**config.mk**
```make
export PLATFORM = ihp-sg13g2
export DESIGN_NAME = storeunit
export DESIGN_NICKNAME = d
export VERILOG_FILES = /design/src/rtl/storeunit.sv
export SDC_FILE = /design/constraint.sdc
export NUM_CORES = 1
export LEC_CHECK = 0
export BUFFER_PORTS_ARGS = -buffer_cell sg13g2_buf_2
export CAP_MARGIN = 20
export CORE_UTILIZATION = 49
export CTS_CLUSTER_DIAMETER = 150
export DETAILED_ROUTE_END_ITERATION = 10
export GPL_ROUTABILITY_DRIVEN = 0
export GPL_TIMING_DRIVEN = 0
export PLACE_DENSITY = 0.82
export SLEW_MARGIN = 20
export SYNTH_ARGS = -nofsm -noshare
export SYNTH_HDL_FRONTEND = slang
export SYNTH_SLANG_ARGS = --single-unit
```
**constraint.sdc**
```tcl
create_clock -name clk -period 1.7 [get_ports clk]
set_input_delay 0.085 -clock clk [delete_from_list [all_inputs] [get_ports clk]]
set_output_delay 0.085 -clock clk [all_outputs]
set_load 0.01 [all_outputs]
```
**src/rtl/storeunit.sv**
```systemverilog
// storeunit: SB/SH/SW store engine using read-modify-write on a word-only data memory
module storeunit (
   input  logic        clk,
   input  logic        reset,
   input  logic        start,
   input  logic [1:0]  controls,
   input  logic [31:0] addr,
   input  logic [31:0] wdata,
   output logic        busy,
   output logic        done,
   output logic        misaligned,
   output logic [31:0] mem_addr,
   output logic        mem_read,
   output logic        mem_write,
   output logic [31:0] mem_wdata,
   input  logic [31:0] mem_rdata,
   input  logic        mem_waitrequest
);
   typedef enum logic [1:0] {IDLE, READ, WRITE} state_t;
   state_t state, nxt;
   logic [1:0]  ctl_q;
   logic [31:0] addr_q, wd_q, merged;
   logic        take, bad, rsv, done_d, mis_d;
   // request decode: a start is only taken in IDLE; rejected requests never touch memory
   always_comb begin
      take = state == IDLE && start;
      rsv = controls == 2'b11;
      bad = rsv || (controls == 2'b01 && addr[0]) || (controls == 2'b10 && addr[1:0] != 2'b00);
   end
   // lane merge of the captured store data into the word read back from memory
   always_comb begin
      merged = mem_rdata;
      if (ctl_q == 2'b01)
         merged = addr_q[1] ? {wd_q[15:0], mem_rdata[15:0]} : {mem_rdata[31:16], wd_q[15:0]};
      else
         for (int k = 0; k < 4; k++)
            if (addr_q[1:0] == k[1:0]) merged[8*k +: 8] = wd_q[7:0];
   end
   // next-state and completion decode
   always_comb begin
      nxt = state;
      done_d = 1'b0;
      mis_d = 1'b0;
      if (state == IDLE && take) begin
         nxt = bad ? IDLE : (controls == 2'b10 ? WRITE : READ);
         done_d = bad;
         mis_d = bad && !rsv;
      end else if (state == READ) begin
         nxt = mem_waitrequest ? READ : WRITE;
      end else if (state == WRITE) begin
         nxt = mem_waitrequest ? WRITE : IDLE;
         done_d = !mem_waitrequest;
      end
   end
   // state register; reset abandons any in-flight access without a done
   always_ff @(posedge clk or posedge reset) begin
      if (reset) state <= IDLE;
      else state <= nxt;
   end
   // request capture, merged-word register and registered completion flags
   always_ff @(posedge clk or posedge reset) begin
      if (reset) begin
         ctl_q <= 2'b00;
         addr_q <= 32'h0;
         wd_q <= 32'h0;
         done <= 1'b0;
         misaligned <= 1'b0;
      end else begin
         done <= done_d;
         misaligned <= mis_d;
         if (take) begin
            ctl_q <= controls;
            addr_q <= addr;
            wd_q <= wdata;
         end else if (state == READ && !mem_waitrequest) begin
            wd_q <= merged;
         end
      end
   end
   assign busy = state != IDLE;
   assign mem_read = state == READ;
   assign mem_write = state == WRITE;
   assign mem_addr = {addr_q[31:2], 2'b00};
   assign mem_wdata = wd_q;
endmodule

```
==> results.md, run 1 <==
- Status: finished, violations left
- Failing checks: fanout limit
- Sequential area share after synthesis: 0.5478
- Synth Register Bits: 70
- Vias in the first global route: ~3800
- Synth warn: 1
- Post-Syn Instances: between 300 and 400
- PwrDens: 816.7 nW/um^2
- Horiz. Die Dim: roughly 150 um
- Post-DRT Antenna Nets: 0
- Clock slew at reported path FFs: about 0.030 ns
- Die Ht: about 150 um
- Clock sink count: 70
- Top cell by count, worst path: buf_2
- Worst Hold Path Cells: 4
- CP required: about 1.9 ns
- Crit-path max cell delay: 0.42 ns
- Number of antenna violations at the first check in global routing: 0
- DP Area: around 8000 sq um
- Post-DP HPWL: 13110 um
- Fmax: 640.5 MHz
- Kind of critical path: register to register
- Initial drt markers: roughly 220
- Vias per inst: 5.823
- Post-route clock skew: 0.004895 ns
- Maximum vdd drop: slightly above 10000 uV
- Startpoint types: register
- Worst path slowest cell: dlygate4sd3_1
- Leakage: roughly 260 nW
- Post-Syn Area per Cell: 18.75 sq um
- Final setup viols: 0
- NetSw: 2.307 mW
- Die Footprint: 21920 sq um
- Final Hold Slack: 0.01204 ns
- Share of layout cells above drive strength 1: 0.3469
- RSZ-0062 raised after global routing: no
- Final min period: 1.561 ns
- CTS tree: done
- Post-route DRC: 0
- CP Capture Type: register
- Skew-Pair Late Insertion Delay: between 0.3 and 0.4 ns
- Final Util: 0.7941
- Gr ovfl total: 0
- H-tree depth: 4
- Initial Util: 0.5085
- Vias: 3709
- CTS buffer count: 17
- Distinct cells, synth: 30
- I/O pins: 171
- Core Rows: 29
- Predominant post-synthesis flop cell: dfrbpq_1
- CP Cell Sequence: nor2_2, and2_1, buf_2, buf_1, buf_2, a22oi_1, dlygate4sd3_1, a21oi_2
- Total Power: roughly 8.0 mW
- Max-slew headroom: 0.8918
- Synth-to-layout area growth: 56.16%
- Max Root-Sink Buffers: 2
- Critical path peak fanout: 8
- Core region area: 12310 sq um
- Number of max-cap violations: 0
- Period utilization: 0.9184
- Synth Cell Area: 6261 sq um
- First-pass GRT wire length: about 28000 um
- Total wire length: 19300 um
- Reg2reg path depth: 8
- Drt pass-1 iters: 4
- Sw Ratio: 0.2889
- Total Nets Final: approximately 730
- Slew Viols, Final: 0
- Worst-Margin Slew: 0.2713 ns
- PortBufs: 168
- CP arrival: 1.77 ns
- Portion of total power attributed to combinational logic: 0.387
- # diodes: 0
- Clock power frac: 0.148
- Worst R2R Setup Slack: between 0.1 and 0.15 ns
- Min-delay worst type: input port to register
- Final hold viol count: 0
- DR WL/cell: just over 30 um
- Max-fanout violation count: 1
- Largest net degree at the start of global routing: 17
- Sequential share of power: 0.464
- Total track usage: 0.1203
- Clock root buffer: buf_4
- Fin area: 9778 sq um
- Cell-internal power: around 5.7 mW
- # Taps: 0
repair_timing:
item,4_1_cts,5_1_grt
setup endpoints to repair,0,8
hold endpoints to repair,69,1
hold buffers,82,1
resized for setup,0,4
setup buffers,0,0
power by group through the flow:
stage          logic, mW  clock network [mW]  registers [mW]
2_1_floorplan       1.60                   0            3.68
3_3_place_gp        2.61                   0            3.68
3_5_place_dp        2.73                   0            3.70
4_1_cts             3.00                1.20            3.68
5_1_grt             3.34                1.28            3.77
6_report            3.09                1.19            3.71
critical path: cells and delay by family (launching register included):
family	cells	cell delay (ns)
simple gates	2	0.23
flops	1	0.24
compound gates	2	0.17
buf+inv	4	0.79
cells in the mapped netlist, types with 2 or more instances:
cell      instances  area share
nor2_2            5      0.0087
inv_1             2      0.0017
buf_1            35       0.041
nor2b_1           3      0.0043
buf_8             2      0.0075
mux2_1           41        0.12
buf_2            14       0.020
dfrbpq_1         70        0.55
o21ai_1          37       0.054
nand2b_2          2      0.0046
nand3_1           3      0.0043
a21oi_1          14       0.020
nor3_1            4      0.0058
and2_1            2      0.0029
nand2_1          21       0.024
a21oi_2           4      0.0093
a22oi_1          25       0.043
nor2_1           13       0.015
a21o_1            3      0.0061
a221oi_1          9       0.021
nand2b_1         16       0.023
cell type report:
| cell class | instances | area, sq um |
|---|---|---|
| timing repair buffer | 275 | 3059 |
| multi-input combinational | 208 | 2368 |
| fill | 457 | 2535 |
| clock buffer | 17 | 391.9 |
| tie | 2 | 14.52 |
| clock inverter | 10 | 54.43 |
| sequential | 70 | 3429 |
| buffer | 52 | 442.7 |
| inverter | 3 | 18.14 |
registers in the layout, summed over array words and instances (netlist names):
register    cells
misaligned      1
done            1
mem_wdata      32
addr_q         32
ctl_q           2
state           2
cell families (layout without fill, tap and decap cells):
family / after synthesis / count (layout) / synth area share
other cells: 1 / 2 / 0.001159
flops: 70 / 70 / 0.5478
compound gates: 92 / 92 / 0.1535
mux: 41 / 41 / 0.1188
buf+inv: 55 / 357 / 0.07361
simple gates: 75 / 75 / 0.1052
through the flow:
stage	TNS (ns)	instances	setup WS [ns]
2_1_floorplan	0	335	0.1861
3_3_place_gp	-18.17	503	-0.2707
3_5_place_dp	0	527	0.1992
4_1_cts	0	636	0.08763
5_1_grt	0	637	0.02194
6_report	0	637	0.1388
path summary, 6_finish.rpt:
kind,startpoint,to
min,wdata[30],mem_wdata[30]
max reg2reg,state[1],mem_wdata[0]
min in group asynchronous,reset,mem_wdata[27]
max in group asynchronous,reset,mem_wdata[6]
min reg2reg,mem_wdata[10],mem_wdata[10]
max,state[1],mem_wdata[0]
layer usage:
layer   track usage  up-vias  wire (um)
Metal2       0.3159     1761      10090
Metal5            0        -         21
Metal1            -     1810          -
Metal4     0.008423        2       1037
Metal3       0.1747      136       8148
layout by cell type (no fill, tap or decap), drive strengths merged, types with 3 or more instances in the layout:
| master | count |
|---|---|
| nor3 | 5 |
| buf | 261 |
| dfrbpq | 70 |
| nor2 | 18 |
| a21oi | 18 |
| nand3 | 3 |
| a22oi | 25 |
| dlygate4sd3 | 83 |
| a221oi | 9 |
| nand2 | 22 |
| a21o | 3 |
| nand2b | 18 |
| inv | 13 |
| mux2 | 41 |
| nor2b | 4 |
| o21ai | 37 |
No activity file was read; power rests on OpenSTA's default activity.
==> run 2, diff against run 1 <==
--- a/config.mk
+++ b/config.mk
@@ -5,9 +5,10 @@
 export SDC_FILE = /design/constraint.sdc
 export NUM_CORES = 1
 export LEC_CHECK = 0
+export ABC_AREA = 1
 export BUFFER_PORTS_ARGS = -buffer_cell sg13g2_buf_2
 export CAP_MARGIN = 20
-export CORE_UTILIZATION = 49
+export CORE_UTILIZATION = 50
 export CTS_CLUSTER_DIAMETER = 150
 export DETAILED_ROUTE_END_ITERATION = 10
 export GPL_ROUTABILITY_DRIVEN = 0
==> results.md, run 2 <==
- Status: finished, violations left
- Failing checks: fanout limit
- CP Cell Sequence: nor2_1, nand2_1, buf_4, buf_2, buf_4, buf_1, buf_2, buf_1, mux2_1
- Initial Util: 0.5244 (+0.01581)
- Leakage: 296.8 nW (+14%)
- Number of antenna violations at the first check in global routing: 0 (unchanged)
- Synth-to-layout area growth: 41.98%
- Maximum vdd drop: 10790 uV (+4.1%)
- Initial drt markers: 307 (+37%)
- Worst-Margin Slew: 0.2552 ns (-0.01611 ns)
- Worst R2R End: addr_q[9]
- Largest net degree at the start of global routing: 17 (unchanged)
- Post-DRT Antenna Nets: 0 (unchanged)
- Gr ovfl total: 0 (unchanged)
- Vias in the first global route: 4147 (+9.9%)
- CP arrival: 1.79 ns (+0.02 ns)
- Crit-path max cell delay: 0.24 ns (-0.18 ns)
- Vias per inst: 5.591 (-4.0%)
- Worst Hold Path Cells: 5 (+1)
- Max Root-Sink Buffers: 2 (unchanged)
- Count leader, synth: nand2_1
- Fmax: 635.0 MHz (-0.86%)
- Clock root buffer: buf_4
- Core Rows: 30 (+3.4%)
- Post-route DRC: 0 (unchanged)
- Hold Crit Start: mem_rdata[15]
- Post-synth top area share: 0.4904 (-0.05735)
- Post-DP HPWL: 15080 um (+15%)
- Core region area: 13340 sq um (+8.3%)
- Drt pass-1 iters: 5 (+1)
- Ranking of synthesized cells by area: dfrbpq_1 49%, nand2_1 13%, mux2_1 7.8%, nand3_1 6.9%, buf_1 4.2%
- Synth warn: 1 (unchanged)
- Final setup viols: 0 (unchanged)
- Post-route clock skew: 0.004701 ns (-0.0001939 ns)
- PwrDens: 803.1 nW/um^2 (-1.7%)
- Skew-Pair Late Insertion Delay: 0.33 ns (about the same)
- Worst path depth: 9 (+1)
- Die Footprint: 23490 sq um (+7.2%)
- RSZ-0062 raised after global routing: no
- Max-fanout violation count: 1 (unchanged)
- Worst R2R Setup Slack: 0.13 ns (about the same)
- Final min period: 1.575 ns (+0.01354 ns)
- Number of max-cap violations: 0 (unchanged)
- Beginning of the critical path: state[1]
- H-tree depth: 4 (unchanged)
- CTS buffer count: 17 (unchanged)
- Worst path slowest cell: dfrbpq_1
- Commonest non-fill, non-tap cell in the layout: buf_2
- Final hold viol count: 0 (unchanged)
- Slew Viols, Final: 0 (unchanged)
- Max-slew headroom: 0.8982 (+0.006427)
- Placement Setup Slack: 0.05126 ns (-0.1479 ns)
- Total wire length: 20640 um (+6.9%)
- Fin area: 9928 sq um (+1.5%)
- Vias: 4221 (+14%)
- Predominant post-synthesis flop cell: dfrbpq_1
- Most frequent cells in the layout: 177 x buf_2, 126 x nand2_1, 74 x buf_1
- First-pass GRT wire length: 30680 um (+8.1%)
- DR WL/cell: 27.33 um (-9.8%)
- Distinct cells, synth: 21 (-30%)
- Bufs and invs on worst path: 6 (+2)
- Min-delay worst type: input port to register
- Period utilization: 0.9263 (+0.007966)
- # diodes: 0 (unchanged)
- Most frequent cells after synthesis: 126 x nand2_1, 70 x dfrbpq_1, 53 x nand3_1
- CP required: 1.91 ns (about the same)
- Worst reg2reg startpoint: state[1]
- Post-Syn Area per Cell: 14.54 sq um (-22%)
- Final WS setup: 0.1252 ns (-0.01354 ns)
- CP Capture Type: register
- Horiz. Die Dim: 153.3 um (+3.5%)
- Critical path peak fanout: 8 (unchanged)
- Cell family with most CP delay: buffers and inverters
- Die Ht: 153.3 um (+3.5%)
- DP Area: 8778 sq um (+10%)
- Sequential area share after synthesis: 0.4904 (-0.05735)
- Area leader, netlist: dfrbpq_1
- CTS tree: done
- Synth Cell Area: 6993 sq um (+12%)
- Post-CTS setup buffers: 0 (unchanged)
- PortBufs: 168 (unchanged)
- Total track usage: 0.1176 (-0.002737)
- # Taps: 0 (unchanged)
- Critical path capture point: addr_q[9]
- I/O pins: 171 (unchanged)
- Startpoint types: register
- Synth Register Bits: 70 (unchanged)
- Kind of critical path: register to register
- Final Util: 0.7445 (-0.04965)
- Total Nets Final: 849 (+16%)
- Clock sink count: 70 (unchanged)
- Post-Syn Instances: 481 (+44%)
- Reg2reg path depth: 9 (+1)
- Clock slew at reported path FFs: 0.04 ns (about the same)
- Share of layout cells above drive strength 1: 0.2781 (-0.06879)
[run 2: timing repair]
action / CTS / global route
hold buffers: 43 / 0
endpoints found under the hold margin: 43 / 0
gates resized for setup: 0 / 1
setup endpoints to repair: 0 / 6
[run 2: logic make-up (layout without fill, tap and decap cells)]
| group | after synthesis | count (layout) | share of synthesized area |
|---|---|---|---|
| AO/OA/AOI/OAI | 44 | 44 | 0.05708 |
| buffers and inverters | 95 | 368 | 0.09860 |
| multiplexers | 30 | 30 | 0.07784 |
| other | 1 | 2 | 0.001038 |
| flip-flops | 70 | 70 | 0.4904 |
| AND/OR/NAND/NOR | 241 | 241 | 0.2750 |
[run 2: worst min path at each step]
| stage | end | slack [ns] |
|---|---|---|
| after global routing | mem_wdata[11] | 0.006 |
| after floorplan | misaligned | 0.16 |
| after CTS | mem_wdata[15] | 0.002 |
| final | mem_wdata[15] | 0.008 |
| after detailed placement | misaligned | 0.25 |
| after global placement | misaligned | 0.24 |
[run 2: worst register-to-register path, delay by kind of cell (launching register included)]
kind                   cells  stage delay, ns
DFF                        1            0.24
muxes                      1            0.21
buffers and inverters      6            0.85
and+or+nand+nor            2            0.14
[run 2: power by group]
part / switching [mW] / internal, mW
sequential: 0.385 / 3.33
clock: 0.478 / 0.726
combinational: 1.62 / 1.44
[run 2: metal layers]
metal,up-vias,GRT usage,wire length [um]
Metal3,193,0.1671,8335
Metal2,1907,0.3197,11160
Metal4,8,0.002330,1084
Metal5,-,0,58
Metal1,2113,-,-
[run 2: metrics by stage]
step	TNS [ns]	hold slack, ns	power, mW	cells
floorplan	0	0.1566	5.361	482
global placement	-18.59	0.2449	6.406	650
detailed placement	0	0.2521	6.614	685
CTS	0	0.002175	7.921	755
global route	0	0.005877	8.427	755
finish	0	0.008155	7.973	755
[run 2: area by class of cell]
cell class / count / area, sq um
inverters: 41 / 230.4
repair buffers: 246 / 2482
multi-input cells: 315 / 2867
tie cells: 2 / 14.52
clock buffers: 17 / 391.9
clock inverters: 10 / 54.43
fillers: 592 / 3407
flip-flops and latches: 70 / 3429
plain buffers: 54 / 459.0
==> run 3, diff against run 2 <==
--- a/config.mk
+++ b/config.mk
@@ -8,12 +8,12 @@
 export ABC_AREA = 1
 export BUFFER_PORTS_ARGS = -buffer_cell sg13g2_buf_2
 export CAP_MARGIN = 20
-export CORE_UTILIZATION = 50
+export CORE_UTILIZATION = 54
 export CTS_CLUSTER_DIAMETER = 150
 export DETAILED_ROUTE_END_ITERATION = 10
 export GPL_ROUTABILITY_DRIVEN = 0
 export GPL_TIMING_DRIVEN = 0
-export PLACE_DENSITY = 0.82
+export PLACE_DENSITY = 0.88
 export SLEW_MARGIN = 20
 export SYNTH_ARGS = -nofsm -noshare
 export SYNTH_HDL_FRONTEND = slang
==> constraint.sdc (replaced) <==
create_clock -name clk -period 2 [get_ports clk]
set_input_delay 0.1 -clock clk [delete_from_list [all_inputs] [get_ports clk]]
set_output_delay 0.1 -clock clk [all_outputs]
set_load 0.01 [all_outputs]
==> results.md, run 3 (synthesis results as in run 2) <==
- FF/Latch Area: 3429 sq um (unchanged)
- CP Capture Type: register
- Final setup viols: 0 (unchanged)
- First-pass GRT wire length: 30300 um (-1.2%)
- Post-DRT Antenna Nets: 0 (unchanged)
- Post-route DRC: 0 (unchanged)
- Synth-to-layout area growth: 40.43%
- Critical path peak fanout: 8 (unchanged)
- Fmax: 582.1 MHz (-8.3%)
- Clock sink count: 70 (unchanged)
- PwrDens: 686.7 nW/um^2 (-14%)
- Min-delay worst type: input port to register
- Startpoint types: register
- Die Ht: 148.8 um (-2.9%)
- Final min period: 1.718 ns (+0.1432 ns)
- CP Cell Sequence: nor2_1, nand2_1, buf_4, buf_1, buf_2, buf_1, buf_4, buf_1, mux2_1
- Worst reg2reg startpoint: state[1]
- Final Util: 0.7908 (+0.04628)
- Initial drt markers: 369 (+20%)
- Reg2reg path depth: 9 (unchanged)
- Worst Hold Path Cells: 5 (unchanged)
- DR WL/cell: 26.86 um (-1.7%)
- Skew-Pair Late Insertion Delay: 0.33 ns (about the same)
- I/O pins: 171 (unchanged)
- Max Root-Sink Buffers: 2 (unchanged)
- H-tree depth: 4 (unchanged)
- Kind of critical path: register to register
- Status: finished, violations left
- Number of antenna violations at the first check in global routing: 0 (unchanged)
- Maximum vdd drop: 14050 uV (+30%)
- Worst R2R Setup Slack: 0.28 ns (+0.16 ns)
- Top cell by count, worst path: buf_1
- Max-slew headroom: 0.9014 (+0.003148)
- Bufs and invs on worst path: 6 (unchanged)
- Drt pass-1 iters: 5 (unchanged)
- Core Rows: 29 (-3.3%)
- Failing checks: fanout limit
- Die Footprint: 22140 sq um (-5.7%)
- Post-CTS setup buffers: 0 (unchanged)
- Total track usage: 0.1252 (+0.007621)
- Clock root buffer: buf_4
- Slew Viols, Final: 0 (unchanged)
- Initial Util: 0.5631 (+0.03877)
- CP required: 2.21 ns (+0.30 ns)
- Horiz. Die Dim: 148.8 um (-2.9%)
- CTS tree: done
- Largest net degree at the start of global routing: 17 (unchanged)
- Total wire length: 20120 um (-2.5%)
- Post-route clock skew: 0.004003 ns (-0.0006981 ns)
- Worst path slowest cell: dfrbpq_1
- Setup TNS: 0 ns (unchanged)
- Cell family with most CP delay: buffers and inverters
- Top Metal Used: Metal5
- CP arrival: 1.93 ns (+0.14 ns)
- Max-fanout violation count: 1 (unchanged)
- Most frequent cells in the layout: 176 x buf_2, 126 x nand2_1, 76 x buf_1
- Hold Crit Start: mem_rdata[15]
- Clock slew at reported path FFs: 0.03 ns (about the same)
- WL Metal2: 10930 um (-2.0%)
- Metal4 routed WL: 1346 um (+24%)
- Hold Path Sink: mem_wdata[15]
- RSZ-0062 raised after global routing: no
- Vias per inst: 5.561 (-0.54%)
- Core region area: 12420 sq um (-6.9%)
- Multi-input logic area: 2867 sq um (unchanged)
- # diodes: 0 (unchanged)
- PortBufs: 168 (unchanged)
- # Taps: 0 (unchanged)
- Period utilization: 0.8590 (-0.06734)
- Fillers: 516 (-13%)
- Total Power: 6.743 mW (-15%)
- Worst R2R End: addr_q[21]
- Leakage: 244.2 nW (-18%)
- Vias in the first global route: 4264 (+2.8%)
- Number of max-cap violations: 0 (unchanged)
- Final Hold Slack: 0.02253 ns (+0.01437 ns)
- Total Nets Final: 843 (-0.71%)
- Commonest non-fill, non-tap cell in the layout: buf_2
- Share of layout cells above drive strength 1: 0.2790 (+0.0008930)
- CTS buffer count: 17 (unchanged)
- Final hold viol count: 0 (unchanged)
- Worst-Margin Slew: 0.2473 ns (-0.007894 ns)
- Crit-path max cell delay: 0.23 ns (about the same)
- Gr ovfl total: 0 (unchanged)
- Vias: 4165 (-1.3%)
- Metal3 WL: 7833 um (-6.0%)
- Post-DP HPWL: 15330 um (+1.6%)
-- run 3: cell types whose count changed in the layout (fill, tap and decap cells not counted) --
cell / change
buf_1: +2
buf_2: -1
dlygate4sd3_1: -7
-- run 3: how the worst max path moves through the flow --
stage | startpoint | end | slack [ns] | cells past startpoint
floorplan | reset | addr_q[0] | 0.47 | 1
CTS | state[1] | addr_q[21] | 0.32 | 9
global placement | reset | done | 0.05 | 2
finish | state[1] | addr_q[21] | 0.28 | 9
detailed placement | state[1] | addr_q[24] | 0.33 | 9
global route | state[1] | addr_q[21] | 0.19 | 9
-- run 3: through the flow --
stage,setup slack [ns],cells,instance area [sq um]
after floorplan,0.4711,482,7000
after global placement,0.04611,650,8524
after detailed placement,0.3269,686,8785
after CTS,0.3213,749,9820
after global routing,0.1889,749,9820
final,0.2820,749,9820
-- run 3: cell type report --
type                       count  area share
timing repair buffer         240      0.2417
tie                            2    0.001478
multi-input combinational    315      0.2919
sequential                    70      0.3492
clock inverter                10    0.005543
inverter                      41     0.02347
buffer                        54     0.04675
clock buffer                  17     0.03991
-- run 3: where the power goes --
| part | internal (mW) | total (mW) | switching, mW |
|---|---|---|---|
| clock network | 0.617 | 1.02 | 0.402 |
| logic | 1.22 | 2.58 | 1.36 |
| registers | 2.83 | 3.15 | 0.320 |
-- run 3: per-layer routing --
metal | vias up | global-route usage
Metal5 | - | 0
Metal4 | 6 | 0.01147
Metal3 | 193 | 0.1722
Metal2 | 1867 | 0.3381
Metal1 | 2099 | -
-- run 3: worst reg2reg max path, stage by stage (launching register included) --
cell and delay [ns]:
dfrbpq_1 0.23, nor2_1 0.07, nand2_1 0.07, buf_4 0.12, buf_1 0.17, buf_2 0.15, buf_1 0.18, buf_4 0.16
buf_1 0.23, mux2_1 0.22
-- run 3: what timing repair did --
item                                   CTS  global route
resized for setup                        0             0
endpoints found under the hold margin   36             0
hold buffers                            36             0
